[config.mk]
export PLATFORM = ihp-sg13g2
export DESIGN_NAME = mshr_refill_ctrl
export DESIGN_NICKNAME = d
export VERILOG_FILES = /design/src/rtl/mshr_refill_ctrl.sv
export SDC_FILE = /design/constraint.sdc
export NUM_CORES = 1
export LEC_CHECK = 0
export BUFFER_PORTS_ARGS = -buffer_cell sg13g2_buf_2
export CORE_MARGIN = 20
export CORE_UTILIZATION = 38
export CTS_BUF_LIST = sg13g2_buf_4
export CTS_CLUSTER_SIZE = 5
export DETAILED_ROUTE_END_ITERATION = 10
export PLACE_DENSITY = 0.95
export SYNTH_ARGS = -nofsm -noshare
export SYNTH_HDL_FRONTEND = slang
export SYNTH_SLANG_ARGS = --single-unit
[constraint.sdc]
create_clock -name clk_i -period 1.55 [get_ports clk_i]
set_input_delay 0.0775 -clock clk_i [delete_from_list [all_inputs] [get_ports clk_i]]
set_output_delay 0.0775 -clock clk_i [all_outputs]
set_load 0.1 [all_outputs]
[src/rtl/mshr_refill_ctrl.sv]
// Miss-handling sequencer: merges or allocates misses, issues refills round-robin, and returns lines to the cache.
// Optional performance counters are enabled by defining MSHR_CTRL_PERF_EN.
module mshr_refill_ctrl #(
  parameter int N_ENTRIES  = 2,
  parameter int KEY_WIDTH  = 32,
  parameter int DATA_WIDTH = 64,
  parameter int IDX_WIDTH  = (N_ENTRIES <= 1) ? 1 : $clog2(N_ENTRIES)
) (
  input  logic                           clk_i,
  input  logic                           rst_i,
  input  logic                           flush_i,
  input  logic                           miss_valid_i,
  output logic                           miss_ready_o,
  input  logic [KEY_WIDTH-1:0]           miss_key_i,
  input  logic [DATA_WIDTH-1:0]          miss_tag_i,
  output logic                           miss_merged_o,
  output logic [IDX_WIDTH-1:0]           miss_idx_o,
  output logic                           mshr_alloc_valid_o,
  input  logic                           mshr_alloc_ready_i,
  input  logic [IDX_WIDTH-1:0]           mshr_alloc_idx_i,
  output logic [KEY_WIDTH-1:0]           mshr_alloc_key_o,
  output logic [DATA_WIDTH-1:0]          mshr_alloc_data_o,
  output logic                           mshr_dealloc_valid_o,
  output logic [IDX_WIDTH-1:0]           mshr_dealloc_idx_o,
  output logic                           mshr_flush_o,
  input  logic [N_ENTRIES-1:0]           mshr_entry_valid_i,
  input  logic [N_ENTRIES*KEY_WIDTH-1:0] mshr_entry_key_i,
  output logic                           mem_req_valid_o,
  input  logic                           mem_req_ready_i,
  output logic [KEY_WIDTH-1:0]           mem_req_addr_o,
  output logic [IDX_WIDTH-1:0]           mem_req_id_o,
  input  logic                           mem_rsp_valid_i,
  input  logic [IDX_WIDTH-1:0]           mem_rsp_id_i,
  output logic                           mem_rsp_ready_o,
  output logic                           refill_valid_o,
  input  logic                           refill_ready_i,
  output logic [IDX_WIDTH-1:0]           refill_idx_o,
  output logic [KEY_WIDTH-1:0]           refill_key_o
`ifdef MSHR_CTRL_PERF_EN
  ,
  output logic [31:0]                    perf_alloc_o,
  output logic [31:0]                    perf_merge_o,
  output logic [31:0]                    perf_stall_o
`endif
);

  typedef enum logic [1:0] {ST_IDLE, ST_PEND, ST_ISSUED, ST_DONE} ent_st_e;

  ent_st_e              state_q [N_ENTRIES];
  ent_st_e              state_d [N_ENTRIES];
  logic [IDX_WIDTH-1:0] rr_q, rr_d;
  logic                 lock_q, lock_d;
  logic [IDX_WIDTH-1:0] lock_idx_q, lock_idx_d;

  logic                 match_hit;
  logic [IDX_WIDTH-1:0] match_idx;
  ent_st_e              match_st;
  logic                 merge;
  logic                 alloc_fire;
  logic                 pend_any;
  logic [IDX_WIDTH-1:0] gnt_idx;
  logic [KEY_WIDTH-1:0] gnt_key;
  logic                 mem_fire;
  logic                 done_any;
  logic [IDX_WIDTH-1:0] done_idx;
  logic [KEY_WIDTH-1:0] done_key;
  logic                 refill_fire;

  // Lookup of the miss against live entries (lowest index wins)
  always_comb begin
    match_hit = 1'b0;
    match_idx = '0;
    match_st  = ST_IDLE;
    for (int i = 0; i < N_ENTRIES; i++) begin
      if (!match_hit && mshr_entry_valid_i[i] && state_q[i] != ST_IDLE &&
          mshr_entry_key_i[i*KEY_WIDTH +: KEY_WIDTH] == miss_key_i) begin
        match_hit = 1'b1;
        match_idx = IDX_WIDTH'(i);
        match_st  = state_q[i];
      end
    end
  end

  // Round-robin pick among PEND entries; a stalled request keeps its grant
  always_comb begin
    pend_any = 1'b0;
    gnt_idx  = '0;
    for (int k = 0; k < N_ENTRIES; k++) begin
      if (!pend_any && state_q[(int'(rr_q) + k) % N_ENTRIES] == ST_PEND) begin
        pend_any = 1'b1;
        gnt_idx  = IDX_WIDTH'((int'(rr_q) + k) % N_ENTRIES);
      end
    end
    if (lock_q) begin
      gnt_idx = lock_idx_q;
    end
    done_any = 1'b0;
    done_idx = '0;
    for (int i = 0; i < N_ENTRIES; i++) begin
      if (!done_any && state_q[i] == ST_DONE) begin
        done_any = 1'b1;
        done_idx = IDX_WIDTH'(i);
      end
    end
    gnt_key  = '0;
    done_key = '0;
    for (int i = 0; i < N_ENTRIES; i++) begin
      if (IDX_WIDTH'(i) == gnt_idx)  gnt_key  = mshr_entry_key_i[i*KEY_WIDTH +: KEY_WIDTH];
      if (IDX_WIDTH'(i) == done_idx) done_key = mshr_entry_key_i[i*KEY_WIDTH +: KEY_WIDTH];
    end
  end

  always_comb begin
    merge = miss_valid_i && !flush_i && match_hit &&
            (match_st == ST_PEND || match_st == ST_ISSUED);
    mshr_alloc_valid_o = miss_valid_i && !flush_i && !match_hit;
    alloc_fire         = mshr_alloc_valid_o && mshr_alloc_ready_i;
    miss_ready_o       = merge || alloc_fire;
    miss_merged_o      = merge;
    miss_idx_o         = merge ? match_idx : (mshr_alloc_valid_o ? mshr_alloc_idx_i : '0);
    mshr_alloc_key_o   = miss_key_i;
    mshr_alloc_data_o  = miss_tag_i;
    mshr_flush_o       = flush_i;

    mem_req_valid_o = pend_any && !flush_i;
    mem_req_addr_o  = mem_req_valid_o ? gnt_key : '0;
    mem_req_id_o    = mem_req_valid_o ? gnt_idx : '0;
    mem_fire        = mem_req_valid_o && mem_req_ready_i;
    mem_rsp_ready_o = 1'b1;

    refill_valid_o       = done_any && !flush_i;
    refill_idx_o         = refill_valid_o ? done_idx : '0;
    refill_key_o         = refill_valid_o ? done_key : '0;
    refill_fire          = refill_valid_o && refill_ready_i;
    mshr_dealloc_valid_o = refill_fire;
    mshr_dealloc_idx_o   = refill_fire ? done_idx : '0;
  end

  // Entry lifecycle; later assignments take priority (alloc beats dealloc, flush beats all)
  always_comb begin
    for (int i = 0; i < N_ENTRIES; i++) begin
      state_d[i] = state_q[i];
      if (mem_rsp_valid_i && mem_rsp_id_i == IDX_WIDTH'(i) && state_q[i] == ST_ISSUED)
        state_d[i] = ST_DONE;
      if (mem_fire && gnt_idx == IDX_WIDTH'(i))
        state_d[i] = ST_ISSUED;
      if (refill_fire && done_idx == IDX_WIDTH'(i))
        state_d[i] = ST_IDLE;
      if (alloc_fire && mshr_alloc_idx_i == IDX_WIDTH'(i))
        state_d[i] = ST_PEND;
      if (flush_i)
        state_d[i] = ST_IDLE;
    end
    rr_d = rr_q;
    if (mem_fire)
      rr_d = (gnt_idx == IDX_WIDTH'(N_ENTRIES - 1)) ? '0 : gnt_idx + 1'b1;
    lock_d     = mem_req_valid_o && !mem_req_ready_i;
    lock_idx_d = gnt_idx;
  end

  always_ff @(posedge clk_i) begin
    if (rst_i) begin
      for (int i = 0; i < N_ENTRIES; i++) state_q[i] <= ST_IDLE;
      rr_q       <= '0;
      lock_q     <= 1'b0;
      lock_idx_q <= '0;
    end else begin
      state_q    <= state_d;
      rr_q       <= rr_d;
      lock_q     <= lock_d;
      lock_idx_q <= lock_idx_d;
    end
  end

`ifdef MSHR_CTRL_PERF_EN
  logic [31:0] perf_alloc_q, perf_alloc_d;
  logic [31:0] perf_merge_q, perf_merge_d;
  logic [31:0] perf_stall_q, perf_stall_d;

  always_comb begin
    perf_alloc_d = perf_alloc_q + (alloc_fire ? 32'd1 : 32'd0);
    perf_merge_d = perf_merge_q + (merge ? 32'd1 : 32'd0);
    perf_stall_d = perf_stall_q + ((miss_valid_i && !miss_ready_o) ? 32'd1 : 32'd0);
  end

  always_ff @(posedge clk_i) begin
    if (rst_i) begin
      perf_alloc_q <= '0;
      perf_merge_q <= '0;
      perf_stall_q <= '0;
    end else begin
      perf_alloc_q <= perf_alloc_d;
      perf_merge_q <= perf_merge_d;
      perf_stall_q <= perf_stall_d;
    end
  end

  assign perf_alloc_o = perf_alloc_q;
  assign perf_merge_o = perf_merge_q;
  assign perf_stall_o = perf_stall_q;
`endif

endmodule

==> results.ini, run 1 <==
[clock_tree]
cts_max_path_buffers = 2
cts_tree = built
cts_inserted_buffers = 3
clk_pin_slew_ps = 30
hold_buffers = 0
cts.sinks = 7
h-tree-depth = 1
clock_latency_ps = 160
clock-root-buffer = buf_4

[global_route]
metal3_usage_pct = 17.3
grt_pass1_wl_mm = 28.4
antenna_found_initial = 0
grt_util_metal2_pct = 28.0
track_usage_pct = 11.3
grt.overflow.total = 0
grt.busiest_layer = Metal2
metal4_usage_pct = 1.46
grt_pass1_vias = 3799
grt_max_degree = 9

[critical_path]
crit_arrival_ps = 1390
r2r_slack_ps = 200
cp.required_ps = 1470
cp-end-kind = primary output
crit_fanout = 5
crit_path_start_kind = flop
worst-setup-path-type = flop to primary output

[placement]
dp_hpwl_mm = 17.9
dp_slack_ps = 94.7
gp_congestion = 0.630
post_dp_cell_area_mm2 = 0.00689
io_buffers = 214

[power]
power_switching_share_pct = 47.8
p_sw_mw = 0.475
p_int_mw = 0.519
combPwrFrac_pct = 63.6
peakVddDrop_mv = 5.10
pwr-share-clk_pct = 11.5
p_leak_nw = 353
p_per_area_mw_per_mm2 = 140
seqPwrFrac_pct = 24.9

[hold_path]
min_path_type = input port to flop

[drt]
drc = 0
first_pass_iters = 4
vias = 3830
wl_mm = 20.2
ant_nets = 0
routed_via_density = 6.25
wire_per_inst_um = 33.0
drt-initial-drc-count = 395

[timing]
maxSlewViolCount = 0
tightest_slew_ps = 241
drv_fanout = 0
timing.fmax_mhz = 680
final.setup.worst_slack_ps = 79.2
whs_ps = 53.2
fin_crit_sh_pct = 94.9
finalCriticalPeriod_ps = 1470
relSlewSlack_pct = 90.4
skew_ps = 3.29
setup_viol = 0
hold_viol = 0

[die]
start_util_pct = 40.0
die_x_um = 151
die_y_um = 151
num_tap_cells = 0
design.core.area_mm2 = 0.0117
rows = 28
die_area_mm2 = 0.0228
ioPinCount = 344

[logic_synthesis]
synth_top_area_share_pct = 18.2
synth_area_leader_cell = buf_1
synth_cell_types = 30
netlist_instances = 472
ys_ff_latch = 7
avgSynthCellArea_um2 = 9.91
synthTopCellsByArea = buf_1 (18%), xor2_1 (18%), nand2_1 (11%)
ys.flop_type = dfrbpq_1
ys_seq_area_share_pct = 7.33
synth_warnings = 1
syn_area_mm2 = 0.00468

[cells_and_area]
area_delta_synth_final_pct = 52.0
final_cell_area_mm2 = 0.00711
finalNetCount = 786
diodes = 0
final_layout_size_suffix_gt1_share_pct = 43.6

[flow_run]
drv_cap = 0

[status]
status = finished clean

## kinds of logic (layout without fill, tap and decap cells)
kind of cell	count (synthesis)	after routing	synth area share [%]
AO/OA/AOI/OAI	82	82	17.4
XOR/XNOR	66	66	20.5
other	1	8	0.155
flip-flops	7	7	7.33
multiplexers	1	1	0.388
buffers and inverters	129	263	20.3
AND/OR/NAND/NOR	186	186	33.9
## worst max-delay path: stages, from the launching register on
cell,delay [ps]
dfrbpq_1,240
o21ai_1,130
nor2_1,80
nand4_1,150
or4_1,260
and3_1,160
buf_2,210
## routing by layer
layer / wire length, um / vias to the layer above
Metal1: - / 1780
Metal2: 9740 / 1804
Metal3: 9030 / 242
Metal4: 1440 / 4
Metal5: 3 / -
## final timing paths
check	startpoint	depth (start not counted)	end
max	state_q[2]	6	mshr_alloc_valid_o
min	rst_i	2	rr_q
max reg2reg	state_q[2]	6	state_q[3]
min reg2reg	rr_q	2	rr_q
## cell type report
cell class	count	area (um^2)
clock buffers	3	43.5
clock inverters	1	5.44
fillers	637	4570
inverters	5	27.2
multi-input cells	335	3550
flip-flops and latches	7	348
tie cells	8	58.1
repair buffers	254	3080
## cells in the mapped netlist, types with 6 or more instances
library cell  instances
a21oi_1              38
a22oi_1              32
and2_1                6
buf_1               117
dfrbpq_1              7
nand2_1              71
nand2b_1              6
nand4_1               9
nor2_1               42
nor3_1                7
nor4_1               26
o21ai_1               9
xnor2_1               8
xor2_1               58
## metrics by stage
stage / TNS (ps) / total power [mW] / util [%] / instances
floorplan: -42.4 / 0.940 / - / 479
global placement: 0 / 0.853 / 59.0 / 606
detailed placement: 0 / 0.868 / 59.0 / 606
CTS: 0 / 0.986 / 59.7 / 610
global route: -47.3 / 1.04 / 60.9 / 613
finish: 0 / 0.995 / 60.9 / 613
## layout by cell type (no fill, tap or decap), drive strengths merged
cell	instances
o21ai	9
tiehi	8
or4	3
nand3	2
nor3	7
dfrbpq	7
nor2	42
nand2b	6
a21o	2
nor2b	4
nor4	26
buf	257
or2	5
xnor2	8
and4	2
mux2	1
nand2	71
a22oi	32
a221oi	1
xor2	58
a21oi	38
nand3b	1
inv	6
and3	2
and2	6
nand4	9
## timing repair
item                       4_1_cts  5_1_grt
gates cloned                     0        0
setup buffers                    0        3
pin swaps                        0        4
setup endpoints to repair       14       30
gates resized for setup          7       23
## power groups by stage
stage / Clock (mW) / Sequential [mW] / Combinational (mW)
6_report: 0.114 / 0.248 / 0.633
5_1_grt: 0.126 / 0.248 / 0.663
3_5_place_dp: 0 / 0.250 / 0.618
2_1_floorplan: 0 / 0.249 / 0.691
3_3_place_gp: 0 / 0.250 / 0.604
4_1_cts: 0.117 / 0.247 / 0.622
## flip-flops by register name, summed over array words and instances (netlist names)
register and count:
state_q 4, lock_idx_q 1, lock_q 1, rr_q 1
Power figures use the tool's default switching activity.
==> inputs of run 2 (changes only) <==
--- a/config.mk
+++ b/config.mk
@@ -11,7 +11,7 @@
 export CTS_BUF_LIST = sg13g2_buf_4
 export CTS_CLUSTER_SIZE = 5
 export DETAILED_ROUTE_END_ITERATION = 10
-export PLACE_DENSITY = 0.95
+export PLACE_DENSITY = 0.92
 export SYNTH_ARGS = -nofsm -noshare
 export SYNTH_HDL_FRONTEND = slang
 export SYNTH_SLANG_ARGS = --single-unit
==> results.ini, run 2 (synthesis results as in run 1) <==
[die]
die_x_um = 151  ; unchanged
design.core.area_mm2 = 0.0117  ; unchanged
die_area_mm2 = 0.0228  ; unchanged
start_util_pct = 40.0  ; unchanged
rows = 28  ; unchanged
die_y_um = 151  ; unchanged
ioPinCount = 344  ; unchanged
num_tap_cells = 0  ; unchanged

[clock_tree]
cts_inserted_buffers = 3  ; unchanged
h-tree-depth = 1  ; unchanged
cts_tree = built
clk_pin_slew_ps = 40  ; about the same
hold_buffers = 0  ; unchanged
clock-root-buffer = buf_4
clock_latency_ps = 160  ; about the same
cts_max_path_buffers = 2  ; unchanged
cts.sinks = 7  ; unchanged

[drt]
wl_mm = 21.8  ; +7.8%
vias = 3958  ; +3.3%
ant_nets = 0  ; unchanged
routed_via_density = 6.43  ; +2.8%
drt-initial-drc-count = 399  ; +1.0%
wire_per_inst_um = 35.4  ; +7.3%
first_pass_iters = 4  ; unchanged
drc = 0  ; unchanged

[hold_path]
min_path_cells = 2  ; unchanged
min_to = lock_q
min_path_type = input port to flop
min_from = mem_req_ready_i

[power]
p_int_mw = 0.522  ; +0.51%
p_leak_nw = 330  ; -6.6%
power_switching_share_pct = 48.0  ; +0.27 points
combPwrFrac_pct = 63.9  ; +0.3 points
seqPwrFrac_pct = 24.6  ; -0.3 points
peakVddDrop_mv = 2.10  ; -59%
pwr-share-clk_pct = 11.5  ; about the same
p_sw_mw = 0.483  ; +1.6%
p_per_area_mw_per_mm2 = 123  ; -12%

[critical_path]
crit_path_start_kind = flop
worst-setup-path-type = flop to primary output
r2r_slack_ps = 210  ; about the same
crit_fanout = 6  ; +1
r2r_end = state_q[3]
cp.required_ps = 1470  ; about the same
rr_worst_depth = 6  ; unchanged
cp-end-kind = primary output
reg2reg_from = state_q[2]
crit_arrival_ps = 1420  ; +30 ps

[cells_and_area]
largest_register_ffs = 4  ; unchanged
final_cell_area_mm2 = 0.00816  ; +15%
layout_commonest_cell = buf_2
final_layout_size_suffix_gt1_share_pct = 44.8  ; +1.2 points
top_register = state_q
area_delta_synth_final_pct = 74.5
fill_cells = 544  ; -15%
diodes = 0  ; unchanged
layout_common_cells = buf_2 (172), nand2_1 (70), xor2_1 (58), buf_16 (47), nor2_1 (39)
finalNetCount = 789  ; +0.38%
final_util_pct = 69.9  ; +9.0 points

[global_route]
grt.overflow.total = 0  ; unchanged
antenna_found_initial = 0  ; unchanged
grt_pass1_wl_mm = 30.2  ; +6.4%
grt_pass1_vias = 3834  ; +0.92%
grt_max_degree = 9  ; unchanged
track_usage_pct = 12.2  ; +0.82 points

[timing]
tightest_slew_ps = 238  ; -2.46 ps
whs_ps = 48.9  ; -4.38 ps
hold_viol = 0  ; unchanged
fin_crit_sh_pct = 96.8  ; +1.9 points
setup_viol = 0  ; unchanged
relSlewSlack_pct = 90.5  ; +0.098 points
skew_ps = 3.31  ; +0.0206 ps
maxSlewViolCount = 0  ; unchanged
rsz0062_at_grt = yes
drv_fanout = 0  ; unchanged
finalCriticalPeriod_ps = 1500  ; +29.3 ps
timing.fmax_mhz = 667  ; -2.0%

[flow_run]
drv_cap = 0  ; unchanged

[placement]
io_buffers = 214  ; unchanged
post_dp_cell_area_mm2 = 0.00794  ; +15%
gp_congestion = 0.615  ; -2.3%
dp_hpwl_mm = 19.2  ; +7.3%

[status]
status = finished clean

-- run 2: what timing repair did --
item / CTS / global route
pin swaps: 1 / 6
endpoints found under the hold margin: 0 / 0
setup buffers: 0 / 8
gates resized for setup: 6 / 19
setup endpoints to repair: 23 / 35
-- run 2: worst max-delay path by stage --
stage          slack (ps)                  from                  to  cells past startpoint
2_1_floorplan         -20            state_q[3]  mshr_dealloc_idx_o                      4
3_3_place_gp          120  mshr_entry_key_i[43]          miss_idx_o                      8
3_5_place_dp          120            state_q[3]   mem_req_addr_o[6]                      7
4_1_cts                 7            state_q[3]  mem_req_addr_o[11]                      9
5_1_grt               -20            state_q[0]   mem_req_addr_o[9]                      8
6_report               50            state_q[1]          miss_idx_o                      7
-- run 2: per-layer routing --
metal	track usage (%)	wire length, um	vias up
Metal5	0	14	-
Metal2	31.7	11000	1810
Metal4	1.15	1670	4
Metal1	-	-	1788
Metal3	17.6	9170	356
-- run 2: metrics by stage --
step / power, mW / setup slack [ps] / TNS [ps] / instances
2_1_floorplan: 0.940 / -23.1 / -42.4 / 479
6_report: 1.01 / 49.9 / 0 / 616
3_5_place_dp: 0.873 / 121 / 0 / 604
5_1_grt: 1.04 / -19.0 / -41.0 / 616
4_1_cts: 0.990 / 6.91 / 0 / 608
3_3_place_gp: 0.856 / 123 / 0 / 604
-- run 2: critical path, cell delays in order (launching register included) --
cell      delay, ps
dfrbpq_1        250
o21ai_1         120
nor2b_1          90
nand4_1         130
or4_2           260
nand2b_1         50
and4_2          190
buf_4           170
-- run 2: cell type report --
class / count / area (um^2) / share of cell area (%)
inverters: 5 / 27.2 / 0.333
multi-input cells: 335 / 3560 / 43.6
clock buffers: 3 / 43.5 / 0.533
clock inverters: 1 / 5.44 / 0.0667
flip-flops and latches: 7 / 347 / 4.24
repair buffers: 257 / 4120 / 50.5
tie cells: 8 / 58.1 / 0.711
-- run 2: power by group through the flow --
stage          sequential, mW  combinational (mW)  clock [mW]
2_1_floorplan           0.249               0.691           0
3_3_place_gp            0.249               0.606           0
3_5_place_dp            0.250               0.624           0
4_1_cts                 0.247               0.627       0.117
5_1_grt                 0.247               0.670       0.126
6_report                0.248               0.643       0.115
==> inputs of run 3 (changes only) <==
--- a/config.mk
+++ b/config.mk
@@ -5,7 +5,7 @@
 export SDC_FILE = /design/constraint.sdc
 export NUM_CORES = 1
 export LEC_CHECK = 0
-export BUFFER_PORTS_ARGS = -buffer_cell sg13g2_buf_2
+export BUFFER_PORTS_ARGS = -buffer_cell sg13g2_buf_4
 export CORE_MARGIN = 20
 export CORE_UTILIZATION = 38
 export CTS_BUF_LIST = sg13g2_buf_4
==> results.ini, run 3 (synthesis results as in run 1) <==
[critical_path]
cp.required_ps = 1470  ; about the same
rr_worst_depth = 6  ; unchanged
r2r_slack_ps = 270  ; +60 ps
cp-end-kind = primary output
crit_chain = nand2b_1 > o21ai_1 > mux2_2 > buf_1 > buf_2 > nand2_1 > a21oi_2 > buf_4
crit_arrival_ps = 1400  ; -20 ps
crit_fanout = 8  ; +2
crit_path_start_kind = flop
r2r_end = state_q[3]
cpLargestDelayFamily = buffers and inverters
slowest_stage = dfrbpq_1
worst-setup-path-type = flop to primary output
reg2reg_from = state_q[0]
worst-path-buf-inv = 3  ; +2
cpPeakStageDelay_ps = 230  ; -30 ps

[die]
die_x_um = 151  ; unchanged
start_util_pct = 40.0  ; unchanged
die_y_um = 151  ; unchanged
num_tap_cells = 0  ; unchanged
rows = 28  ; unchanged
die_area_mm2 = 0.0228  ; unchanged
ioPinCount = 344  ; unchanged
design.core.area_mm2 = 0.0117  ; unchanged

[power]
peakVddDrop_mv = 4.31  ; +110%
pwr-share-clk_pct = 11.2  ; -0.3 points
p_int_mw = 0.592  ; +13%
combPwrFrac_pct = 65.7  ; +1.8 points
p_sw_mw = 0.476  ; -1.5%
p_per_area_mw_per_mm2 = 141  ; +14%
seqPwrFrac_pct = 23.2  ; -1.4 points
power_mw = 1.07  ; +6.2%
power_switching_share_pct = 44.6  ; -3.5 points
p_leak_nw = 329  ; -0.21%

[global_route]
metal3_usage_pct = 18.1  ; +0.54 points
metal4_usage_pct = 0.802  ; -0.35 points
grt_pass1_wl_mm = 29.0  ; -4.0%
grt_max_degree = 9  ; unchanged
grt.overflow.total = 0  ; unchanged
antenna_found_initial = 0  ; unchanged
grt_util_metal2_pct = 28.7  ; -3.0 points
track_usage_pct = 11.6  ; -0.59 points
grt_pass1_vias = 3841  ; +0.18%
grt.busiest_layer = Metal2

[hold_path]
min_to = rr_q
min_path_type = input port to flop
min_path_cells = 2  ; unchanged
min_from = rst_i

[drt]
wl_mm = 20.3  ; -6.7%
routed_via_density = 6.22  ; -3.2%
vias = 3786  ; -4.3%
drc = 0  ; unchanged
first_pass_iters = 4  ; unchanged
metal2_length_mm = 9.95  ; -9.1%
wire_per_inst_um = 33.4  ; -5.6%
dr_wl_metal3_mm = 9.00  ; -1.8%
ant_nets = 0  ; unchanged
drt-initial-drc-count = 405  ; +1.5%
wl_metal4_mm = 1.38  ; -17%

[clock_tree]
cts_tree = built
clock-root-buffer = buf_4
clk_pin_slew_ps = 40  ; about the same
clock_latency_ps = 160  ; about the same
cts_inserted_buffers = 3  ; unchanged
cts_max_path_buffers = 2  ; unchanged
h-tree-depth = 1  ; unchanged
cts.sinks = 7  ; unchanged

[timing]
setup-tns-final_ps = 0  ; unchanged
tightest_slew_ps = 235  ; -3.30 ps
setup_viol = 0  ; unchanged
final.setup.worst_slack_ps = 71.1  ; +21.2 ps
finalCriticalPeriod_ps = 1480  ; -21.2 ps
maxSlewViolCount = 0  ; unchanged
skew_ps = 4.09  ; +0.779 ps
fin_crit_sh_pct = 95.4  ; -1.4 points
drv_fanout = 0  ; unchanged
relSlewSlack_pct = 90.6  ; +0.13 points
timing.fmax_mhz = 676  ; +1.4%
hold_viol = 0  ; unchanged

[placement]
dp_hpwl_mm = 17.9  ; -6.7%
gp_congestion = 0.617  ; +0.34%
io_buffers = 214  ; unchanged
dp_slack_ps = 165  ; +43.3 ps

[cells_and_area]
largest_register_ffs = 4  ; unchanged
final_layout_size_suffix_gt1_share_pct = 43.7  ; -1.1 points
top_register = state_q
finalNetCount = 782  ; -0.89%
final_util_pct = 65.0  ; -4.8 points
area_delta_synth_final_pct = 62.4
layout_commonest_cell = buf_4
diodes = 0  ; unchanged
layout_common_cells = buf_4 (203), nand2_1 (71), xor2_1 (58), nor2_1 (42), a22oi_1 (32)

[status]
status = finished clean

[flow_run]
drv_cap = 0  ; unchanged

[run 3: changes by cell type in the layout (fill, tap and decap cells not counted), moves of 2 or more]
cell,before,now
nor2_2,3,0
buf_8,6,18
buf_2,172,10
nor2_1,39,42
buf_16,47,0
buf_4,11,203
buf_1,24,22
[run 3: power by group through the flow]
| stage | clock, mW | combinational (mW) | sequential, mW |
|---|---|---|---|
| CTS | 0.119 | 0.689 | 0.247 |
| finish | 0.119 | 0.701 | 0.247 |
| detailed placement | 0 | 0.686 | 0.250 |
| global placement | 0 | 0.675 | 0.250 |
| global route | 0.126 | 0.735 | 0.247 |
| floorplan | 0 | 0.691 | 0.249 |
[run 3: cell type report]
type	instances	area, um^2
clock buffer	3	43.5
inverter	5	27.2
sequential	7	347
fill	629	4090
timing repair buffer	250	3580
tie	8	58.1
clock inverter	1	5.44
multi-input combinational	335	3540
[run 3: how the worst max path moves through the flow]
stage                              start  depth (start not counted)  slack (ps)                 end
finish                        state_q[2]                          8          70  mem_req_addr_o[16]
global route                  state_q[2]                          8         -20  mem_req_addr_o[15]
detailed placement            state_q[3]                          8         160  mem_req_addr_o[30]
CTS                           state_q[3]                          8           2  mem_req_addr_o[14]
floorplan                     state_q[3]                          4         -20  mshr_dealloc_idx_o
global placement    mshr_entry_key_i[34]                          8         200          miss_idx_o
[run 3: what timing repair did]
item,CTS,global route
hold buffers,0,0
gates resized for setup,1,30
endpoints found under the setup margin,4,51
setup buffers,0,1
pin swaps,0,1
[run 3: routing by layer]
layer	vias up	share of wire (%)
Metal5	-	0.025
Metal1	1783	-
Metal2	1775	49
Metal3	226	44
Metal4	2	6.8
[run 3: per-stage QoR]
stage | area (um^2) | instances | hold slack (ps)
after floorplan | 4890 | 479 | 130
after global placement | 7340 | 604 | 155
after detailed placement | 7340 | 604 | 155
after CTS | 7400 | 608 | 48.1
after global routing | 7600 | 609 | 47.1
final | 7600 | 609 | 50.0
